**src/rtl/tdm_pkg.sv**
```systemverilog
// Shared constants and state encoding for the TDM receive path.
package tdm_pkg;

    localparam int SLOT_W = 2;
    localparam int NUM_CH = 4;

    localparam logic [SLOT_W-1:0] SLOT0 = 2'd0;
    localparam logic [SLOT_W-1:0] SLOT1 = 2'd1;
    localparam logic [SLOT_W-1:0] SLOT2 = 2'd2;
    localparam logic [SLOT_W-1:0] SLOT3 = 2'd3;

    typedef enum logic {
        ST_HUNT   = 1'b0,
        ST_LOCKED = 1'b1
    } state_t;

endpackage

```
**src/rtl/demux_slot_reg.sv**
```systemverilog
// One staging register of the demux: async active-low clear, write enable.
module demux_slot_reg #(
    parameter int WIDTH = 8
) (
    input  logic             clk,
    input  logic             rst_n,
    input  logic             en,
    input  logic [WIDTH-1:0] d,
    output logic [WIDTH-1:0] q
);

    // Capture d when enabled, hold otherwise.
    always_ff @(posedge clk or negedge rst_n) begin
        if (!rst_n)
            q <= '0;
        else if (en)
            q <= d;
    end

endmodule

```
**src/rtl/tdm_demux4.sv**
```systemverilog
// Receive side of the 4:1 TDM link: steers slot words into staging
// registers and publishes a complete frame on all channels at once.
module tdm_demux4
    import tdm_pkg::*;
#(
    parameter int WIDTH  = 8,
    parameter int NUM_CH = tdm_pkg::NUM_CH
) (
    input  logic                    clk,
    input  logic                    rst_n,
    input  logic [WIDTH-1:0]        din,
    input  logic                    din_valid,
    input  logic                    frame_sync,
    output logic [NUM_CH*WIDTH-1:0] ch_data,
    output logic                    frame_valid,
    output logic                    sync_err,
    output logic [SLOT_W-1:0]       slot
);

    state_t              state_q, state_d;
    logic [SLOT_W-1:0]   slot_q, slot_d;
    logic                wr_req;
    logic [SLOT_W-1:0]   wr_idx;
    logic [3:0]          slot_en;
    logic                err_d;
    logic [WIDTH-1:0]    staging [3];

    // Next-state, slot pointer and write request from the incoming beat.
    always_comb begin
        state_d = state_q;
        slot_d  = slot_q;
        wr_req  = 1'b0;
        wr_idx  = SLOT0;
        err_d   = 1'b0;
        if (din_valid) begin
            unique case (state_q)
                ST_HUNT: begin
                    if (frame_sync) begin
                        wr_req  = 1'b1;
                        wr_idx  = SLOT0;
                        slot_d  = SLOT1;
                        state_d = ST_LOCKED;
                    end
                end
                ST_LOCKED: begin
                    wr_req = 1'b1;
                    if (frame_sync && slot_q != SLOT0) begin
                        // Misplaced sync restarts the frame; slot 3 is never
                        // reached on this beat, so no publish occurs.
                        err_d  = 1'b1;
                        wr_idx = SLOT0;
                        slot_d = SLOT1;
                    end else begin
                        wr_idx = slot_q;
                        slot_d = slot_q + 2'd1;
                    end
                end
                default: state_d = ST_HUNT;
            endcase
        end
    end

    // 2->4 one-hot slot decoder; bit 3 doubles as the publish strobe.
    always_comb begin
        slot_en = '0;
        if (wr_req)
            slot_en[wr_idx] = 1'b1;
    end

    // Framing state and slot pointer.
    always_ff @(posedge clk or negedge rst_n) begin
        if (!rst_n) begin
            state_q <= ST_HUNT;
            slot_q  <= SLOT0;
        end else begin
            state_q <= state_d;
            slot_q  <= slot_d;
        end
    end

    for (genvar i = 0; i < 3; i++) begin : g_stage
        demux_slot_reg #(.WIDTH(WIDTH)) u_stage (
            .clk   (clk),
            .rst_n (rst_n),
            .en    (slot_en[i]),
            .d     (din),
            .q     (staging[i])
        );
    end

    // Publish register and status pulses.
    always_ff @(posedge clk or negedge rst_n) begin
        if (!rst_n) begin
            ch_data     <= '0;
            frame_valid <= 1'b0;
            sync_err    <= 1'b0;
        end else begin
            frame_valid <= slot_en[SLOT3];
            sync_err    <= err_d;
            if (slot_en[SLOT3])
                ch_data <= {din, staging[2], staging[1], staging[0]};
        end
    end

    assign slot = slot_q;

endmodule

```
**config.mk**
```make
export PLATFORM = ihp-sg13g2
export DESIGN_NAME = tdm_demux4
export DESIGN_NICKNAME = d
export VERILOG_FILES = /design/src/rtl/tdm_pkg.sv /design/src/rtl/demux_slot_reg.sv /design/src/rtl/tdm_demux4.sv
export SDC_FILE = /design/constraint.sdc
export NUM_CORES = 1
export LEC_CHECK = 0
export ABC_AREA = 1
export BUFFER_PORTS_ARGS = -buffer_cell sg13g2_buf_4
export CAP_MARGIN = 15
export CORE_MARGIN = 22
export CORE_UTILIZATION = 55
export CTS_CLUSTER_SIZE = 4
export DETAILED_ROUTE_END_ITERATION = 12
export GPL_TIMING_DRIVEN = 1
export MAX_ROUTING_LAYER = Metal4
export PLACE_DENSITY = 0.81
export SYNTH_ARGS = -nofsm -noshare
export SYNTH_HDL_FRONTEND = slang
export SYNTH_SLANG_ARGS = --single-unit
```
**constraint.sdc**
```tcl
create_clock -name clk -period 1.18 [get_ports clk]
set_input_delay 0.059 -clock clk [delete_from_list [all_inputs] [get_ports clk]]
set_output_delay 0.059 -clock clk [all_outputs]
set_load 0.005 [all_outputs]
```
Word level (Yosys, flattened, before mapping)
Cells that the tools add are included.
{"block": "word_totals", "memories": 0, "elab_cells": 33, "mem_bits_ro": 0, "inputBits": 12, "output_inout_bits": 36, "regBits": 61, "ramBits": 0, "latchBits": 0}
{"block": "classes", "n_reduce_logical": 4, "n_eq_ne": 1, "div_mod_pow": 0, "n_bitwise": 1, "multipliers": 0, "n_lt_le_gt_ge": 2, "shift": 0, "n_mux": 16, "n_addsub": 1}
{"op": "2-bit two-way mux", "n": 4}
{"op": "2-bit one-hot mux with 2 select lines", "n": 2}
{"op": "1-bit two-way mux", "n": 7}
{"op": "4-bit two-way mux", "n": 1}
{"op": "2-bit by 3-bit < comparator with 1-bit output (second input constant)", "n": 1}
{"op": "2-bit by 1-bit adder with 2-bit output (second input constant)", "n": 1}
{"op": "1-bit demux with 2-bit select", "n": 1}
{"op": "2-bit by 1-bit greater-or-equal comparator with 1-bit output (second input constant)", "n": 1}
{"op": "1-bit logical AND", "n": 2}
{"op": "2-bit inequality test (second input constant)", "n": 1}
{"op": "1-bit one-hot mux with 2 select lines", "n": 1}
{"op": "2-bit AND reduction", "n": 1}
{"op": "2-bit nonzero test", "n": 1}
{"op": "1-bit inverter", "n": 1}

Logic depth before layout (Yosys ltp)
Gate-level depths: netlist (run 1).
{"block": "logic_depth", "ltp_word": 10, "depth_mapped": 8, "depth_no_buf": 6}

By module
A second synthesis (run 1) with hierarchy kept.
{"block": "unflattened", "cells_unflattened": 271, "hier_area_um2": 4976.9}
{"module": "tdm_demux4", "seq_area_each_um2": 1812.6, "cells_each": 169, "instances": 1, "area_each_um2": 2864.9}
{"module": "demux_slot_reg", "seq_area_each_um2": 391.9, "cells_each": 34, "instances": 3, "area_each_um2": 704.0}

Worst setup path before layout (run 1)
No wires, ideal clock.
{"block": "synth_timing", "kind": "register -> register", "start": "register slot_q[0] (netlist: slot[0])", "end": "register ch_data[0]", "setup_ps": 126, "required_ps": 1054, "path_slack_ps": 270, "period_less_slack_ps": 910, "path_stages_with_launch": 9, "arrival_time_ps": 784, "path_buffers": 2, "path_cell_list": "dfrbpq_1 > inv_2 > nor2_2 > nand2_2 > nor2_2 > buf_8 > buf_8 > nand2_1 > o21ai_1"}
{"block": "synth_between", "elab_chain_len": 10, "word_cells_on_any_way": 11, "cone_classes": "order compare (2); mux (6); reduce/logical (3)"}
{"item": "start, declared", "line": "tdm_demux4.sv:21", "source": "logic [SLOT_W-1:0] slot_q, slot_d;"}
{"item": "start signal, assigned", "line": "tdm_demux4.sv:77", "source": "slot_q <= slot_d;"}
{"item": "2-bit nonzero test", "line": "tdm_demux4.sv:47", "source": "if (frame_sync && slot_q != SLOT0) begin"}
{"item": "1-bit logical AND", "line": "tdm_demux4.sv:47"}
{"item": "2-bit two-way mux *", "line": "tdm_demux4.sv:47"}
{"item": "2-bit one-hot mux with 2 select lines *", "line": "tdm_demux4.sv:36", "source": "unique case (state_q)"}
{"item": "2-bit two-way mux *", "line": "tdm_demux4.sv:35", "source": "if (din_valid) begin"}
{"item": "2-bit by 3-bit < comparator with 1-bit output (implied by the code) or 2-bit by 1-bit greater-or-equal comparator with 1-bit output (tied branches)", "line": "tdm_demux4.sv:67", "source": "slot_en[wr_idx] = 1'b1;"}
{"item": "1-bit logical AND (implied by the code)", "line": "tdm_demux4.sv:67"}
{"item": "1-bit two-way mux (implied by the code)", "line": "tdm_demux4.sv:67"}
{"item": "1-bit demux with 2-bit select *", "line": "tdm_demux4.sv:67"}
{"item": "4-bit two-way mux *", "line": "tdm_demux4.sv:66", "source": "if (wr_req)"}
{"item": "end signal, assigned", "line": "tdm_demux4.sv:101", "source": "ch_data <= {din, staging[2], staging[1], staging[0]};"}
{"item": "end, declared", "line": "tdm_demux4.sv:14", "source": "output logic [NUM_CH*WIDTH-1:0] ch_data,"}
Mark *: on every way between the ends. The rest lies on a longest branch, timed or not.
A chain may end at the register's enable or synchronous reset.

Worst setup path after layout (run 1)
{"block": "layout_timing", "start": "register slot_q[0] (netlist: slot[0])", "end": "register ch_data[27]"}
Same word-level chain as after synthesis.

==> flow_metrics.tcl, run 1 <==
set metrics [dict create \
    status "finished with violations" \
    violations "fanout limit" \
    grt_max_degree 17 \
    skew_ns 0.002546 \
    power_switching_uw 1256 \
    dieArea_um2 18460 \
    syn-num-nets 277 \
    grt_pass1_wl_mm 12.66 \
    antenna_found_initial 0 \
    power_frac_clock_pct 23.3 \
    clk_path_buf_depth 2 \
    max_freq_mhz 913.8 \
    dp_hpwl_mm 6.009 \
    max-cap-violations 0 \
    synth-compound-area-share_pct 10.20 \
    die_x_um 135.9 \
    wl_metal3_mm 3.309 \
    routed.top_layer "Metal4" \
    cts_tree "done" \
    io_pins 48 \
    wl_per_cell_um 22.22 \
    yosysTopAreaCell "dfrbpq_1" \
    start_util_pct 55.80 \
    whs_ns 0.2878 \
    yosys.area_share.simple_pct 14.86 \
    drc 0 \
    nets 372 \
    synth_top_area_share_pct 64.39 \
    syn-mean-instance-area_um2 17.51 \
    synth-seq-area-share_pct 64.39 \
    antenna_cells 0 \
    gp_congestion 0.6229 \
    netlist_area_um2 4641 \
    seq_power_share_pct 59.4 \
    cts_num_sinks 61 \
    synthTopCellsByCount "67 x nand2_1, 61 x dfrbpq_1, 51 x inv_1, 48 x o21ai_1, 11 x nand3_1" \
    cts_root_buf "buf_4" \
    fillers 383 \
    combPwrFrac_pct 17.3 \
    grt_setup_unrepaired "true" \
    ys_seq_elements 61 \
    finalCriticalPeriod_ns 1.094 \
    place_worst_setup_slack_ns 0.06588 \
    grt_overflow 0 \
    path_clk_slew_ns 0.03 \
    htree_levels 4 \
    synthFlopType "dfrbpq_1" \
    hp-class "flip-flop to flip-flop" \
    irDropWorstVdd_v 0.01192 \
    cp-end-kind "flip-flop" \
    p_int_uw 5480 \
    synthXorXnorAreaFrac_pct 0 \
    vias 1945 \
    p_leak_uw 0.1916 \
    synth_comb_area_leader "simple AND/OR/NAND/NOR gates" \
    slew_viol_final 0 \
    viasPerCell 5.388 \
    worst_ep_arrival_time_ns 1.29 \
    cts-buffers-inserted 17 \
    p_sw_share_pct 18.65 \
    grt_pass1_vias 2001 \
    synth_area_leaders "dfrbpq_1 64%, nand2_1 10%, o21ai_1 9.4%" \
    synthMuxAreaShare_pct 0 \
    drv_fanout 1 \
    tightestPinTransition_ns 0.3216 \
    p_per_area_nw_per_um2 1130 \
    ant_nets 0 \
    dr.pass1.iters 4 \
    drt-total-wl_mm 8.023 \
    hold_viol 0 \
    tns_ns 0 \
    cts_setup_buffers 0 \
    synthDistinctLibCells 17 \
    die_y_um 135.9 \
    synthToLayoutAreaGrowth_pct 28.42 \
    drive_gt1_share_pct 23.55 \
    maxSlewHeadroom_pct 87.17 \
    rows 24 \
    setup_slack_ns 0.08564 \
    drtIter0Drc 83 \
    yosysMostFrequentCell "nand2_1" \
    core_um2 8317 \
    port_buffers 47 \
    track_usage_pct 9.064 \
    finalSetupViolCount 0 \
    clk_latency_ns 0.33 \
    finalCritPeriodShare_pct 92.74 \
    cp.required_ns 1.37 \
    critical_path_peak_fanout 7 \
    synth_cells 265 \
    metal2_length_mm 4.499 \
    dr_wl_metal4_um 214 \
    cp-start-kind "flip-flop" \
    post-route-util_pct 71.66 \
    path_class "flip-flop to flip-flop" \
    num_tap_cells 0 \
    yosysWarnings 1 \
]
==> metrics by stage <==
stage	cell area [µm²]	total power, µW	cells
after floorplan	4641	4407	265
after global placement	5354	5149	330
after detailed placement	5354	5187	330
after CTS	5942	6803	361
after global routing	5960	7038	361
final	5960	6737	361
==> repair_timing <==
action	in CTS	in global routing
resized for setup	0	8
hold buffers	11	0
hold endpoints to repair	39	0
setup endpoints to repair	0	19
==> cell type report <==
type                       count  area, µm²  share of cell area, %
clock buffer                  17      391.9                  6.575
clock inverter                 3      16.33                 0.2740
inverter                      53      292.1                  4.901
multi-input combinational    140       1163                  19.51
sequential                    61       2988                  50.14
timing repair buffer          87       1109                  18.60
==> critical path, cell delays in order (launching register included) <==
cell	delay [ns]
dfrbpq_1	0.22
inv_2	0.07
nor2_2	0.08
nand2_2	0.11
nor2_2	0.11
buf_2	0.14
buf_1	0.12
nand2_1	0.07
o21ai_1	0.05
==> metal layers <==
layer | track usage [%] | up-vias
Metal1 | - | 1058
Metal2 | 17.75 | 849
Metal3 | 9.348 | 38
Metal4 | 0 | 0
Metal5 | - | -
==> power by group through the flow <==
stage	logic, µW	registers [µW]	clock network (µW)
finish	1170	4000	1570
detailed placement	1160	4030	0
floorplan	434	3970	0
global route	1310	4060	1670
CTS	1200	4010	1600
global placement	1140	4010	0
==> placed cells by master (no fill, tap or decap) <==
cell / instances
nand2_1: 67
and3_1: 1
nand2_2: 2
inv_2: 2
a22oi_1: 1
buf_4: 50
buf_1: 15
nor2_1: 2
a21oi_1: 3
nor2_2: 3
o21ai_1: 48
nand2b_1: 1
dlygate4sd3_1: 11
buf_8: 16
buf_2: 12
nand3_1: 11
dfrbpq_1: 61
nand3b_1: 1
inv_1: 54
==> state kept, by name (all words and copies together), names as in the netlist <==
name / count
ch_data: 32
g_stage.u_stage.q: 24
frame_valid: 1
slot: 2
state_q: 1
sync_err: 1
==> kinds of logic (layout without fill, tap and decap cells) <==
logic type / Yosys count / count (layout)
simple gates: 88 / 88
flops: 61 / 61
buf+inv: 64 / 160
compound gates: 52 / 52
==> worst paths after layout <==
check	start	endpoint	slack, ns	depth (start not counted)
worst max-delay path	slot[0]	ch_data[27]	0.09	8
worst min-delay path	g_stage[0].u_stage.q[0]	ch_data[0]	0.29	2
worst max register to register	slot[0]	ch_data[27]	0.09	8
worst min register to register	g_stage[0].u_stage.q[0]	ch_data[0]	0.29	2
max in group asynchronous	rst_n	ch_data[7]	0.46	4
min in group asynchronous	rst_n	ch_data[22]	0.31	2
(Power assumes the default switching activity.)
==> run 2: changes to the inputs <==
--- a/config.mk
+++ b/config.mk
@@ -8,13 +8,15 @@
 export ABC_AREA = 1
 export BUFFER_PORTS_ARGS = -buffer_cell sg13g2_buf_4
 export CAP_MARGIN = 15
+export CELL_PAD_IN_SITES_DETAIL_PLACEMENT = 1
+export CELL_PAD_IN_SITES_GLOBAL_PLACEMENT = 1
 export CORE_MARGIN = 22
-export CORE_UTILIZATION = 55
+export CORE_UTILIZATION = 47
 export CTS_CLUSTER_SIZE = 4
 export DETAILED_ROUTE_END_ITERATION = 12
 export GPL_TIMING_DRIVEN = 1
 export MAX_ROUTING_LAYER = Metal4
-export PLACE_DENSITY = 0.81
+export PLACE_DENSITY_LB_ADDON = 0.1
 export SYNTH_ARGS = -nofsm -noshare
 export SYNTH_HDL_FRONTEND = slang
 export SYNTH_SLANG_ARGS = --single-unit
==> constraint.sdc (replaced) <==
create_clock -name clk -period 1.3 [get_ports clk]
set_input_delay 0.065 -clock clk [delete_from_list [all_inputs] [get_ports clk]]
set_output_delay 0.065 -clock clk [all_outputs]
set_load 0.005 [all_outputs]
==> run 2 against run 1 <==
Net effect: clock power shrank 7%; global-route usage about the same; critical path type unchanged; setup slack gained 0.088 ns; fmax fell by 2.8%; via count is 0.87% higher; the flow still finishes with violations (fanout limit); combinational power down 11%; clock-buffer cell count did not move.
==> flow_metrics.tcl, run 2 (synthesis gave the netlist of run 1 again) <==
set metrics [dict create \
    gp_congestion 0.6070 \
    skew_ns 0.003748 \
    port_buffers 47 \
    wl_per_cell_um 24.45 \
    finalCriticalPeriod_ns 1.126 \
    clk_path_buf_depth 2 \
    rows 26 \
    core_um2 9718 \
    crit_slowest_cell "nand3_1" \
    die_x_um 143.4 \
    path_class "flip-flop to flip-flop" \
    status "finished with violations" \
    grt_setup_unrepaired "false" \
    violations "fanout limit" \
    cp-end-kind "flip-flop" \
    num_tap_cells 0 \
    drv_fanout 1 \
    whs_ns 0.2834 \
    dr.pass1.iters 4 \
    max-cap-violations 0 \
    nets 372 \
    p_leak_uw 0.2425 \
    antenna_found_initial 0 \
    viasPerCell 5.435 \
    grt_overflow 0 \
    layout_commonest_cell "nand2_1" \
    die_y_um 143.4 \
    synthToLayoutAreaGrowth_pct 28.07 \
    grt_max_degree 17 \
    ant_nets 0 \
    dieArea_um2 20560 \
    tns_ns 0 \
    htree_levels 4 \
    drc 0 \
    grt_pass1_wl_mm 13.98 \
    cp-start-kind "flip-flop" \
    post-route-util_pct 61.17 \
    drive_gt1_share_pct 22.71 \
    antenna_cells 0 \
    hold_viol 0 \
    register_area_um2 2988 \
    dr_wl_metal4_um 170 \
    clk_latency_ns 0.33 \
    cp.required_ns 1.50 \
    layout.cells.most_common_list "67 x nand2_1, 61 x dfrbpq_1, 54 x inv_1, 48 x o21ai_1, 48 x buf_4" \
    worst_ep_arrival_time_ns 1.32 \
    drt-total-wl_mm 8.826 \
    ctsResizeCount 0 \
    drtIter0Drc 74 \
    crit_chain "inv_1 -> nor2_1 -> nand3_1 -> buf_2 -> o21ai_1" \
    finalCritPeriodShare_pct 86.63 \
    largest_reg_flops 32 \
    max_freq_mhz 887.9 \
    fillers 627 \
    routed.top_layer "Metal4" \
    io_pins 48 \
    hp-class "flip-flop to flip-flop" \
    grt_pass1_vias 2160 \
    cts_num_sinks 61 \
    metal2_length_mm 4.952 \
    finalSetupViolCount 0 \
    setup_slack_ns 0.1738 \
    path_clk_slew_ns 0.03 \
    p_per_area_nw_per_um2 1032 \
    track_usage_pct 9.018 \
    multiInputGateArea_um2 1163 \
    irDropWorstVdd_v 0.009682 \
    dp_hpwl_mm 6.496 \
    vias 1962 \
    start_util_pct 47.76 \
    cpPeakStageDelay_ns 0.27 \
    tightestPinTransition_ns 0.3203 \
    maxSlewHeadroom_pct 87.23 \
    wl_metal3_mm 3.703 \
    critical_path_peak_fanout 7 \
    cts_setup_buffers 0 \
    cts-buffers-inserted 17 \
    slew_viol_final 0 \
    cts_root_buf "buf_4" \
    place_worst_setup_slack_ns 0.1780 \
    cts_tree "done" \
    top_register "ch_data" \
]
[run 2: cell types whose count changed in the layout (fill, tap and decap cells not counted)]
cell and delta:
buf_4 -2, buf_2 -1, buf_1 +3
[run 2: power by group]
| group | switching [µW] | total [µW] | internal (µW) |
|---|---|---|---|
| clock | 528 | 1460 | 932 |
| combinational | 412 | 1040 | 632 |
| sequential | 221 | 3630 | 3410 |
| total | 1160 | 6130 | 4970 |
[run 2: worst max-delay path: cells and delay by family, from the launching register on]
family,cells,cell delay (ns)
AOI/OAI and AO/OA,1,0.09
buffers and inverters,2,0.28
DFF,1,0.24
and+or+nand+nor,2,0.39
[run 2: final cells by class]
cell class	instances	area share, %
inverter	53	4.915
clock inverter	3	0.2747
sequential	61	50.27
clock buffer	17	6.593
multi-input combinational	140	19.57
timing repair buffer	87	18.38
[run 2: through the flow]
stage / cells / total power, µW / cell area [µm²]
2_1_floorplan: 265 / 4000 / 4641
3_3_place_gp: 330 / 4672 / 5356
3_5_place_dp: 330 / 4706 / 5356
4_1_cts: 361 / 6212 / 5944
5_1_grt: 361 / 6428 / 5944
6_report: 361 / 6133 / 5944
[run 2: final timing paths]
path	from	to	slack, ns	cells after the start
setup / recovery	slot[1]	g_stage[2].u_stage.q[4]	0.17	5
hold / removal	g_stage[1].u_stage.q[6]	ch_data[14]	0.28	2
setup reg to reg	slot[1]	g_stage[2].u_stage.q[4]	0.17	5
hold reg to reg	g_stage[1].u_stage.q[6]	ch_data[14]	0.28	2
max in group asynchronous	rst_n	slot[1]	0.52	4
min in group asynchronous	rst_n	g_stage[0].u_stage.q[6]	0.30	2
[run 2: metal layers]
metal   vias to the layer above  track usage (%)
Metal4                        0           0.1405
Metal1                     1060                -
Metal3                       16            9.603
Metal5                        -                -
Metal2                      886            17.12
[run 2: repair_timing]
item                                   4_1_cts  5_1_grt
hold buffers                                11        0
setup endpoints to repair                    0        0
endpoints found under the hold margin       37        0
